### config.mk
export PLATFORM = ihp-sg13g2
export DESIGN_NAME = order_ingress_arbiter_flat
export DESIGN_NICKNAME = d
export VERILOG_FILES = /design/src/rtl/order_ingress_arbiter_if.sv /design/src/rtl/order_ingress_arbiter.sv /design/src/flat_wrapper.sv
export SDC_FILE = /design/constraint.sdc
export NUM_CORES = 1
export LEC_CHECK = 0
export BUFFER_PORTS_ARGS = -buffer_cell sg13g2_buf_2
export CORE_MARGIN = 30
export CORE_UTILIZATION = 40
export CTS_BUF_LIST = sg13g2_buf_16
export DETAILED_ROUTE_END_ITERATION = 10
export MAX_ROUTING_LAYER = Metal4
export PLACE_DENSITY = 0.67
export SLEW_MARGIN = 15
export SYNTH_ARGS = -nofsm -noshare
export SYNTH_HDL_FRONTEND = slang
export SYNTH_SLANG_ARGS = --single-unit
### constraint.sdc
create_clock -name clk -period 8.3 [get_ports clk]
set_input_delay 2.49 -clock clk [delete_from_list [all_inputs] [get_ports clk]]
set_output_delay 2.49 -clock clk [all_outputs]
set_load 0.01 [all_outputs]
### src/rtl/order_ingress_arbiter_if.sv
// Order ingress bus: FWFT source FIFO heads in, pop strobes back, one merged order stream out.
// master = arbiter side, slave = FIFO/engine side.
interface order_ingress_arbiter_if #(
  parameter int NUM_SRC = 3,
  parameter int DATA_W  = 32
) ();
  localparam int SRC_W = (NUM_SRC > 1) ? $clog2(NUM_SRC) : 1;

  logic [NUM_SRC-1:0]        src_enable;
  logic [NUM_SRC-1:0]        src_empty;
  logic [NUM_SRC*DATA_W-1:0] src_dout;
  logic [NUM_SRC-1:0]        src_rd_en;
  logic                      engine_busy;
  logic                      ob_input_valid;
  logic [DATA_W-1:0]         ob_input_data;
  logic [SRC_W-1:0]          ob_input_src;

  modport master (
    input  src_enable, src_empty, src_dout, engine_busy,
    output src_rd_en, ob_input_valid, ob_input_data, ob_input_src
  );

  modport slave (
    output src_enable, src_empty, src_dout, engine_busy,
    input  src_rd_en, ob_input_valid, ob_input_data, ob_input_src
  );
endinterface

### src/rtl/order_ingress_arbiter.sv
// N-source order merger in front of the order book: strict priority with starvation guard or
// round-robin, NOP filtering. Define ARB_STATS_EN to add per-source grant and busy-stall counters.
module order_ingress_arbiter #(
  parameter int NUM_SRC      = 3,
  parameter int DATA_W       = 32,
  parameter int ARB_MODE     = 0,
  parameter int STARVE_LIMIT = 16,
  parameter int NOP_FILTER   = 1,
  parameter int CNT_W        = 32
) (
  input  logic                     clk,
  input  logic                     rst,
  order_ingress_arbiter_if.master  bus,
  output logic                     starve_force,
  output logic [CNT_W-1:0]         nop_drop_count
`ifdef ARB_STATS_EN
  ,
  output logic [NUM_SRC*CNT_W-1:0] grant_count,
  output logic [CNT_W-1:0]         busy_stall_count
`endif
);

  localparam int SRC_W  = (NUM_SRC > 1) ? $clog2(NUM_SRC) : 1;
  localparam int WAIT_W = (STARVE_LIMIT > 0) ? $clog2(STARVE_LIMIT + 1) : 1;
  localparam bit GUARD_EN = (ARB_MODE == 0) && (STARVE_LIMIT > 0);
  localparam logic [WAIT_W-1:0] WAIT_MAX = WAIT_W'(STARVE_LIMIT);

  logic [NUM_SRC-1:0] req;
  logic [NUM_SRC-1:0] starving;
  logic               pop;
  logic               guard_hit;
  logic [SRC_W-1:0]   low_idx;
  logic [SRC_W-1:0]   force_idx;
  logic [SRC_W-1:0]   rr_idx;
  logic [SRC_W-1:0]   winner;
  logic [DATA_W-1:0]  head;
  logic               head_zero;

  logic [SRC_W-1:0]   rr_ptr_q, rr_ptr_d;
  logic [WAIT_W-1:0]  wait_q [NUM_SRC];
  logic [WAIT_W-1:0]  wait_d [NUM_SRC];
  logic [CNT_W-1:0]   nop_q, nop_d;

  assign req = bus.src_enable & ~bus.src_empty;
  assign pop = ~rst & ~bus.engine_busy & (|req);

  // Descending scans so the lowest matching index is the last one written.
  always_comb begin
    int idx;
    low_idx   = '0;
    force_idx = '0;
    rr_idx    = '0;
    starving  = '0;
    idx       = 0;
    for (int i = NUM_SRC - 1; i >= 0; i--) begin
      if (req[i]) low_idx = SRC_W'(i);
      if (GUARD_EN && req[i] && (wait_q[i] >= WAIT_MAX)) begin
        starving[i] = 1'b1;
        force_idx   = SRC_W'(i);
      end
    end
    guard_hit = |starving;
    for (int k = NUM_SRC - 1; k >= 0; k--) begin
      idx = int'(rr_ptr_q) + k;
      if (idx >= NUM_SRC) idx = idx - NUM_SRC;
      if (req[idx]) rr_idx = SRC_W'(idx);
    end
  end

  always_comb begin
    if (ARB_MODE == 1)  winner = rr_idx;
    else if (guard_hit) winner = force_idx;
    else                winner = low_idx;
  end

  assign head      = bus.src_dout[int'(winner)*DATA_W +: DATA_W];
  assign head_zero = (head == '0);

  always_comb begin
    bus.src_rd_en      = '0;
    bus.ob_input_valid = 1'b0;
    bus.ob_input_data  = '0;
    bus.ob_input_src   = '0;
    starve_force       = 1'b0;
    if (pop) begin
      bus.src_rd_en      = NUM_SRC'(1) << winner;
      bus.ob_input_valid = (NOP_FILTER == 0) || !head_zero;
      bus.ob_input_data  = head;
      bus.ob_input_src   = winner;
      starve_force       = guard_hit;
    end
  end

  always_comb begin
    rr_ptr_d = rr_ptr_q;
    nop_d    = nop_q;
    if (ARB_MODE == 1 && pop) begin
      if (int'(winner) == NUM_SRC - 1) rr_ptr_d = '0;
      else                             rr_ptr_d = winner + SRC_W'(1);
    end
    if (pop && head_zero && (nop_q != '1)) nop_d = nop_q + CNT_W'(1);
    // A dropped request (empty or disabled) forgets its accumulated wait even while the engine is busy.
    for (int i = 0; i < NUM_SRC; i++) begin
      wait_d[i] = wait_q[i];
      if (!GUARD_EN || !req[i]) begin
        wait_d[i] = '0;
      end else if (pop) begin
        if (winner == SRC_W'(i))        wait_d[i] = '0;
        else if (wait_q[i] < WAIT_MAX) wait_d[i] = wait_q[i] + WAIT_W'(1);
      end
    end
  end

  always_ff @(posedge clk) begin
    if (rst) begin
      rr_ptr_q <= '0;
      nop_q    <= '0;
      for (int i = 0; i < NUM_SRC; i++) wait_q[i] <= '0;
    end else begin
      rr_ptr_q <= rr_ptr_d;
      nop_q    <= nop_d;
      for (int i = 0; i < NUM_SRC; i++) wait_q[i] <= wait_d[i];
    end
  end

  assign nop_drop_count = nop_q;

`ifdef ARB_STATS_EN
  logic [CNT_W-1:0] grant_q [NUM_SRC];
  logic [CNT_W-1:0] grant_d [NUM_SRC];
  logic [CNT_W-1:0] stall_q, stall_d;

  always_comb begin
    stall_d = stall_q;
    if ((|req) && bus.engine_busy && (stall_q != '1)) stall_d = stall_q + CNT_W'(1);
    for (int i = 0; i < NUM_SRC; i++) begin
      grant_d[i] = grant_q[i];
      if (bus.ob_input_valid && (winner == SRC_W'(i)) && (grant_q[i] != '1))
        grant_d[i] = grant_q[i] + CNT_W'(1);
    end
  end

  always_ff @(posedge clk) begin
    if (rst) begin
      stall_q <= '0;
      for (int i = 0; i < NUM_SRC; i++) grant_q[i] <= '0;
    end else begin
      stall_q <= stall_d;
      for (int i = 0; i < NUM_SRC; i++) grant_q[i] <= grant_d[i];
    end
  end

  for (genvar g = 0; g < NUM_SRC; g++) begin : g_grant_out
    assign grant_count[g*CNT_W +: CNT_W] = grant_q[g];
  end
  assign busy_stall_count = stall_q;
`endif

endmodule

### src/flat_wrapper.sv
// flat-port wrapper written by rule: the top's interface ports become plain ports
module order_ingress_arbiter_flat 
#(
  parameter int NUM_SRC      = 3,
  parameter int DATA_W       = 32,
  parameter int ARB_MODE     = 0,
  parameter int STARVE_LIMIT = 16,
  parameter int NOP_FILTER   = 1,
  parameter int CNT_W        = 32
)
  (clk, rst, starve_force, nop_drop_count, bus_src_enable, bus_src_empty, bus_src_dout, bus_engine_busy, bus_src_rd_en, bus_ob_input_valid, bus_ob_input_data, bus_ob_input_src);
  order_ingress_arbiter_if #(.NUM_SRC(NUM_SRC), .DATA_W(DATA_W)) bus_i ();
  input  logic clk;
  input  logic rst;
  output logic starve_force;
  output logic [CNT_W-1:0] nop_drop_count;
  input wire logic [$bits(bus_i.src_enable)-1:0] bus_src_enable;
  input wire logic [$bits(bus_i.src_empty)-1:0] bus_src_empty;
  input wire logic [$bits(bus_i.src_dout)-1:0] bus_src_dout;
  input wire logic [$bits(bus_i.engine_busy)-1:0] bus_engine_busy;
  output wire logic [$bits(bus_i.src_rd_en)-1:0] bus_src_rd_en;
  output wire logic [$bits(bus_i.ob_input_valid)-1:0] bus_ob_input_valid;
  output wire logic [$bits(bus_i.ob_input_data)-1:0] bus_ob_input_data;
  output wire logic [$bits(bus_i.ob_input_src)-1:0] bus_ob_input_src;
  assign bus_i.src_enable = bus_src_enable;
  assign bus_i.src_empty = bus_src_empty;
  assign bus_i.src_dout = bus_src_dout;
  assign bus_i.engine_busy = bus_engine_busy;
  assign bus_src_rd_en = bus_i.src_rd_en;
  assign bus_ob_input_valid = bus_i.ob_input_valid;
  assign bus_ob_input_data = bus_i.ob_input_data;
  assign bus_ob_input_src = bus_i.ob_input_src;
  order_ingress_arbiter #(.NUM_SRC(NUM_SRC), .DATA_W(DATA_W), .ARB_MODE(ARB_MODE), .STARVE_LIMIT(STARVE_LIMIT), .NOP_FILTER(NOP_FILTER), .CNT_W(CNT_W)) u_core (.clk(clk), .rst(rst), .bus(bus_i), .starve_force(starve_force), .nop_drop_count(nop_drop_count));
endmodule
==> run metrics, run 1 <==
Worst VDD drop around 0.0015 V; Root Driver buf_16; combinational share of power 11.2%; Final min period 6420 ps; post-route ant nets 0; slowest CP cell and3_1; Cell Rows 34; Post-Layout Cell Count 732; multiplexer share of the synthesized area 10.5%; Clock Latency Late Sink 160 ps; GRT Resource Usage Total 10.7%; min-delay worst type flip-flop to flip-flop; # setup viols final 0; Syn Inst Count 501; ANT cells 0; Die Y 191 um; largest family of logic cells by synthesized area simple AND/OR/NAND/NOR gates; worst path bufs/invs 5; Post-CTS Hold Buffers 0; core footprint 16,800 sq um; RSZ-0062 raised after global routing no; Seq pwr share between 50% and 60%; WP data required 5810 ps; HPWL Detailed 18.5 mm; critical path depth in cells 10; max-fanout violation count 0; Die ar. 36,500 sq um; CTS-repair resized insts 0; first-pass GRT wire length 31.6 mm; xor/xnor share of the synthesized area 0.844%; Setup CP Type input pin to output port; Port Buffers 175; cell internal pwr roughly 500 uW; Final Hold Fails 0; number of well taps 0; switching pwr between 100 and 150 uW; CTS Buffer Depth 2; Fill cells a little over 1,000; WL per Instance 29.1 um; setup TNS 0 ps; initial antenna violation count 0; simple-gate share of the synthesized area 38.8%; CP max FO 8; Placed Cells 722; # Max-Cap Violations 0; Remaining Overflow, GRT 0; CP endpoint kind output port; Static Leak 515 nW; TritonCTS buffer count 9; most common cell after layout, fill and taps aside buf_2; Starting Density between 40% and 50%; vias in the first global route 4,513; Setup Skew 3.80 ps; crit share post-route between 70% and 80%; unique cell type count in the Yosys netlist 34; Setup Fix Bufs, Post-CTS 0; WP data arrival 3930 ps; Worst Hold Depth 2; Slew Limit Headroom 80.5%; largest net degree at the start of global routing 9; 1st-iter DRT viols 289; Tightest Pin Transition 488 ps; Max Clock Freq 156 MHz; Post-DP Area approximately 8700 sq um; Area Growth Syn to Fin 32.9%; Pins Over Slew Limit 0; sequential share of the synthesized area 33.5%; CTS sink cnt 47; outcome completed; Compound-Gate Fraction of Synth Area around a tenth; number of synthesized register bits 47; worst stage delay on the critical path 230 ps; clk slew on worst S/H paths about 20 ps; via/cell ratio 5.94; DRC violations left 0; Worst R2R Path Depth 9; yosys warns 2; Final GP Congestion 0.747; Design Area, Final 9140 sq um; via count around 4,300; 1st-pass router iterations 4; clock share of power 37.6%; Final Net Count 838; pwr dens 65.7 nW/um^2; synthesized area per cell 13.7 sq um; Die W 191 um; fraction of layout cells with a size suffix above 1 26.1%; Top Ports 176; CTS tree done; Most common cell on crit path buf_1; Worst setup SP type input pin; Max H-tree Level 3; Cell Area, Synth 6880 sq um; Detailed Route WL about 21 mm; final total power 601 uW; most frequent cells in the layout 175 x buf_2, 91 x nor2_1, 47 x dfrbpq_1, 47 x tiehi, 46 x nor3_1; critical-path cell list buf_2 > nor2b_1 > a22oi_1 > and3_1 > buf_1 > buf_1 > buf_1 > nor2_1 > nor3_1 > buf_2; Sw Ratio 17.2%; Worst path top cell family by delay buffers and inverters
## worst paths after layout
path | from | end | slack, ps
setup / recovery | bus_src_enable[0] | bus_ob_input_data[4] | 1880
setup reg to reg | u_core.nop_drop_count[11] | u_core.nop_drop_count[29] | 6160
hold / removal | u_core.wait_q[0][2] | u_core.wait_q[0][2] | 300
hold reg to reg | u_core.wait_q[0][2] | u_core.wait_q[0][2] | 300
## cell families (layout without fill, tap and decap cells)
logic type,count (synthesis),after routing
other cells,1,47
compound gates,75,75
mux,40,40
xor+xnor,4,4
buf+inv,51,236
simple gates,283,283
flops,47,47
## worst reg2reg max path: stages, from the launching register on
cell      delay (ps)
dfrbpq_1         230
and4_1           250
nand4_1          340
nor4_2           300
and2_1           230
nor4_2            80
o21ai_1          170
buf_1            240
or3_1            140
a21oi_2           50
## through the flow
stage               util (%)  hold WS (ps)  setup slack (ps)
global route            54.5           332              1760
detailed placement      52.0           303              1900
CTS                     54.5           310              1900
finish                  54.5           304              1880
global placement        52.0           297              1970
floorplan                  -           278              2220
## registers in the layout (all words and copies together) (netlist names)
name / cells
u_core.wait_q: 15
u_core.nop_drop_count: 32
## cell usage after synthesis
cell      instances  area [sq um]
and3_1            4          50.8
buf_2             5          45.4
nand2_2           1          10.9
nor4_2            3          65.3
a22oi_1           4          43.4
nor2b_2           1          12.7
nor2b_1          13           118
a21oi_2           1          14.5
xnor2_1           3          43.5
buf_4             2          29.0
nand2_1          14           102
buf_8             3          70.8
o21ai_1          35           318
nand3_1           9          81.6
nor3_1           46           417
nor3_2            1          16.3
and4_1            7           102
tiehi             1          7.26
dfrbpq_1         47          2300
mux2_1           40           726
or3_1            19           241
nor2_1           91           660
nand4_1          22           240
a221oi_1          2          29.0
nor4_1           25           272
and2_1           14           127
nand2b_1          3          27.2
xor2_1            1          14.5
inv_1            16          87.1
or4_1             5          72.6
or2_1             3          27.2
nand3b_1          2          25.4
buf_1            25           181
a21oi_1          33           299
## power groups by stage
stage               clock network [mW]  logic (mW)  registers (mW)
floorplan                            0      0.0333           0.310
global placement                     0      0.0653           0.310
detailed placement                   0      0.0666           0.310
CTS                              0.231      0.0668           0.308
global route                     0.239      0.0739           0.307
finish                           0.226      0.0674           0.308
## cell type report
class / count / area, sq um / share of cell area [%]
clock inverter: 1 / 5.44 / 0.0595
tie: 47 / 341 / 3.73
sequential: 47 / 2300 / 25.2
inverter: 16 / 87.1 / 0.953
multi-input combinational: 402 / 4160 / 45.5
timing repair buffer: 210 / 1840 / 20.1
clock buffer: 9 / 408 / 4.47
## routing by layer
metal   wire length, um  vias to the layer above  global-route usage, %
Metal4              811                        0                  0.183
Metal3             8890                      126                   11.5
Metal1                -                     2255                      -
Metal2            11600                     1968                   20.1
Metal5                0                        -                      -
No activity file was read; power rests on OpenSTA's default activity.
==> run 2, diff against run 1 <==
--- a/config.mk
+++ b/config.mk
@@ -11,7 +11,7 @@
 export CTS_BUF_LIST = sg13g2_buf_16
 export DETAILED_ROUTE_END_ITERATION = 10
 export MAX_ROUTING_LAYER = Metal4
-export PLACE_DENSITY = 0.67
+export PLACE_DENSITY = 0.7
 export SLEW_MARGIN = 15
 export SYNTH_ARGS = -nofsm -noshare
 export SYNTH_HDL_FRONTEND = slang
==> constraint.sdc (replaced) <==
create_clock -name clk -period 5.8 [get_ports clk]
set_input_delay 1.74 -clock clk [delete_from_list [all_inputs] [get_ports clk]]
set_output_delay 1.74 -clock clk [all_outputs]
set_load 0.01 [all_outputs]
==> run 2 against run 1 <==
  * First-iteration DRC count grew 12%
  * Sequential power is 43% higher
  * Die area is the same
  * Via count rose by 3.1%
  * Register-to-register slack got worse by 2500 ps
  * Cell area did not move
  * Combinational power is 44% higher
  * Sequential cell count did not move
  * Final cell count unchanged
  * Routed wire length about the same
  * Count of clock-buffer cells in the layout stayed put
  * Critical endpoint is now bus_ob_input_data[9]
==> run metrics, run 2 (synthesis results as in run 1) <==
Die Y 191 um (unchanged); core footprint 16,800 sq um (unchanged); Final GP Congestion 0.747 (about the same); Starting Density 41.0% (unchanged); RSZ-0062 raised after global routing no (unchanged); post-route ant nets 0 (unchanged); largest net degree at the start of global routing 9 (unchanged); HPWL Detailed 18.5 mm (about the same); Post-DP Area 8730 sq um (unchanged); number of well taps 0 (unchanged); vias in the first global route 4,395 (was 4,513); Worst Hold Depth 2 (unchanged); via/cell ratio 6.13 (was 5.94); Worst VDD drop 0.000903 V (was 0.00146 V); 1st-iter DRT viols 323 (was 289); WL per Instance 29.1 um (about the same); Worst setup SP type input pin (unchanged); fraction of layout cells with a size suffix above 1 26.1% (unchanged); first-pass GRT wire length 31.2 mm (was 31.6 mm); TritonCTS buffer count 9 (unchanged); Setup CP Type input pin to output port (unchanged); CP endpoint kind output port (unchanged); crit share post-route 88.9%; Cell Rows 34 (unchanged); Static Leak 521 nW (was 515 nW); Setup Fix Bufs, Post-CTS 0 (unchanged); DR WL Metal4 1.31 mm (was 811 um); WP data required 4060 ps (was 5810 ps); Top Ports 176 (unchanged); CTS-repair resized insts 0 (unchanged); Die ar. 36,500 sq um (unchanged); DRC violations left 0 (unchanged); CTS tree done (unchanged); Worst R2R Path Depth 10 (was 9); pwr dens 94.2 nW/um^2 (was 65.7 nW/um^2); # setup viols final 0 (unchanged); ANT cells 0 (unchanged); CTS sink cnt 47 (unchanged); Die W 191 um (unchanged); most frequent cells in the layout 175 x buf_2, 91 x nor2_1, 47 x dfrbpq_1, 47 x tiehi, 46 x nor3_1 (unchanged); Setup Skew 3.32 ps (was 3.80 ps); Design Area, Final 9140 sq um (unchanged); # Max-Cap Violations 0 (unchanged); min-delay worst type flip-flop to flip-flop (unchanged); Final Net Count 838 (unchanged); GRT Resource Usage Total 10.6% (was 10.7%); DR WL Metal3 8.59 mm (was 8.89 mm); max-fanout violation count 0 (unchanged); Placed Cells 722 (unchanged); WP data arrival 3420 ps (was 3930 ps); Area Growth Syn to Fin 32.9% (unchanged); Max H-tree Level 3 (unchanged); most common cell after layout, fill and taps aside buf_2 (unchanged); 1st-pass router iterations 4 (unchanged); Fill cells 983 (was 1,012); clk slew on worst S/H paths 20 ps (about the same); outcome completed (unchanged); Detailed Route WL 21.3 mm (about the same); Root Driver buf_16 (unchanged); Max Clock Freq 194 MHz; setup TNS 0 ps (unchanged); Pins Over Slew Limit 0 (unchanged); CP max FO 8 (unchanged); max reg flops 32 (unchanged); initial antenna violation count 0 (unchanged); Post-Layout Cell Count 732 (unchanged); Remaining Overflow, GRT 0 (unchanged); Final min period about 5200 ps; Routed Metal2 length 11.4 mm (was 11.6 mm); Port Buffers 175 (unchanged); via count 4,485 (was 4,349); CTS Buffer Depth 2 (unchanged); Tightest Pin Transition 464 ps (was 488 ps); Slew Limit Headroom 81.5% (was 80.5%); Final Hold Fails 0 (unchanged); Post-CTS Hold Buffers 0 (unchanged); Clock Latency Late Sink 160 ps (about the same)
==> run 2: cell counts in the layout (fill, tap and decap cells not counted) <==
No cell type changed its count.
==> run 2: area by class of cell <==
type                    count  area [sq um]  share of cell area (%)
tie cells                  47           341                    3.73
inverters                  16          87.1                   0.953
flip-flops and latches     47          2300                    25.2
clock inverters             1          5.44                  0.0595
multi-input cells         402          4160                    45.5
clock buffers               9           408                    4.47
repair buffers            210          1840                    20.1
==> run 2: report_power, final <==
part	internal, mW	switching (mW)
Sequential	0.440	0.000227
Combinational	0.0455	0.0516
Clock	0.226	0.0978
Total	0.711	0.150
==> run 2: path summary, 6_finish.rpt <==
check | start | end | slack [ps]
setup reg to reg | u_core.wait_q[0][14] | u_core.nop_drop_count[9] | 3690
hold / removal | u_core.wait_q[0][3] | u_core.wait_q[0][3] | 300
setup / recovery | bus_src_enable[1] | bus_ob_input_data[9] | 640
hold reg to reg | u_core.wait_q[0][3] | u_core.wait_q[0][3] | 300
==> run 2: worst max-delay path: stages <==
cell and delay (ps):
buf_2 50, nor2b_2 160, nand3_1 170, nand2_2 140, buf_1 200, buf_1 240
buf_1 250, mux2_1 150, nor2_1 40, nor3_1 130, buf_2 130
==> run 2: metal layers <==
| metal | vias up | share of wire (%) | global-route usage, % |
|---|---|---|---|
| Metal1 | 2258 | - | - |
| Metal2 | 2043 | 53 | 20.6 |
| Metal3 | 184 | 40 | 11.0 |
| Metal4 | 0 | 6.2 | 0.171 |
| Metal5 | - | 0 | - |
==> run 2: metrics by stage <==
stage | hold slack (ps) | setup slack, ps | power [mW] | utilization, %
floorplan | 278 | 1220 | 0.491 | -
global placement | 291 | 785 | 0.537 | 52.0
detailed placement | 300 | 672 | 0.539 | 52.0
CTS | 305 | 673 | 0.867 | 54.5
global route | 323 | 548 | 0.888 | 54.5
finish | 301 | 643 | 0.861 | 54.5
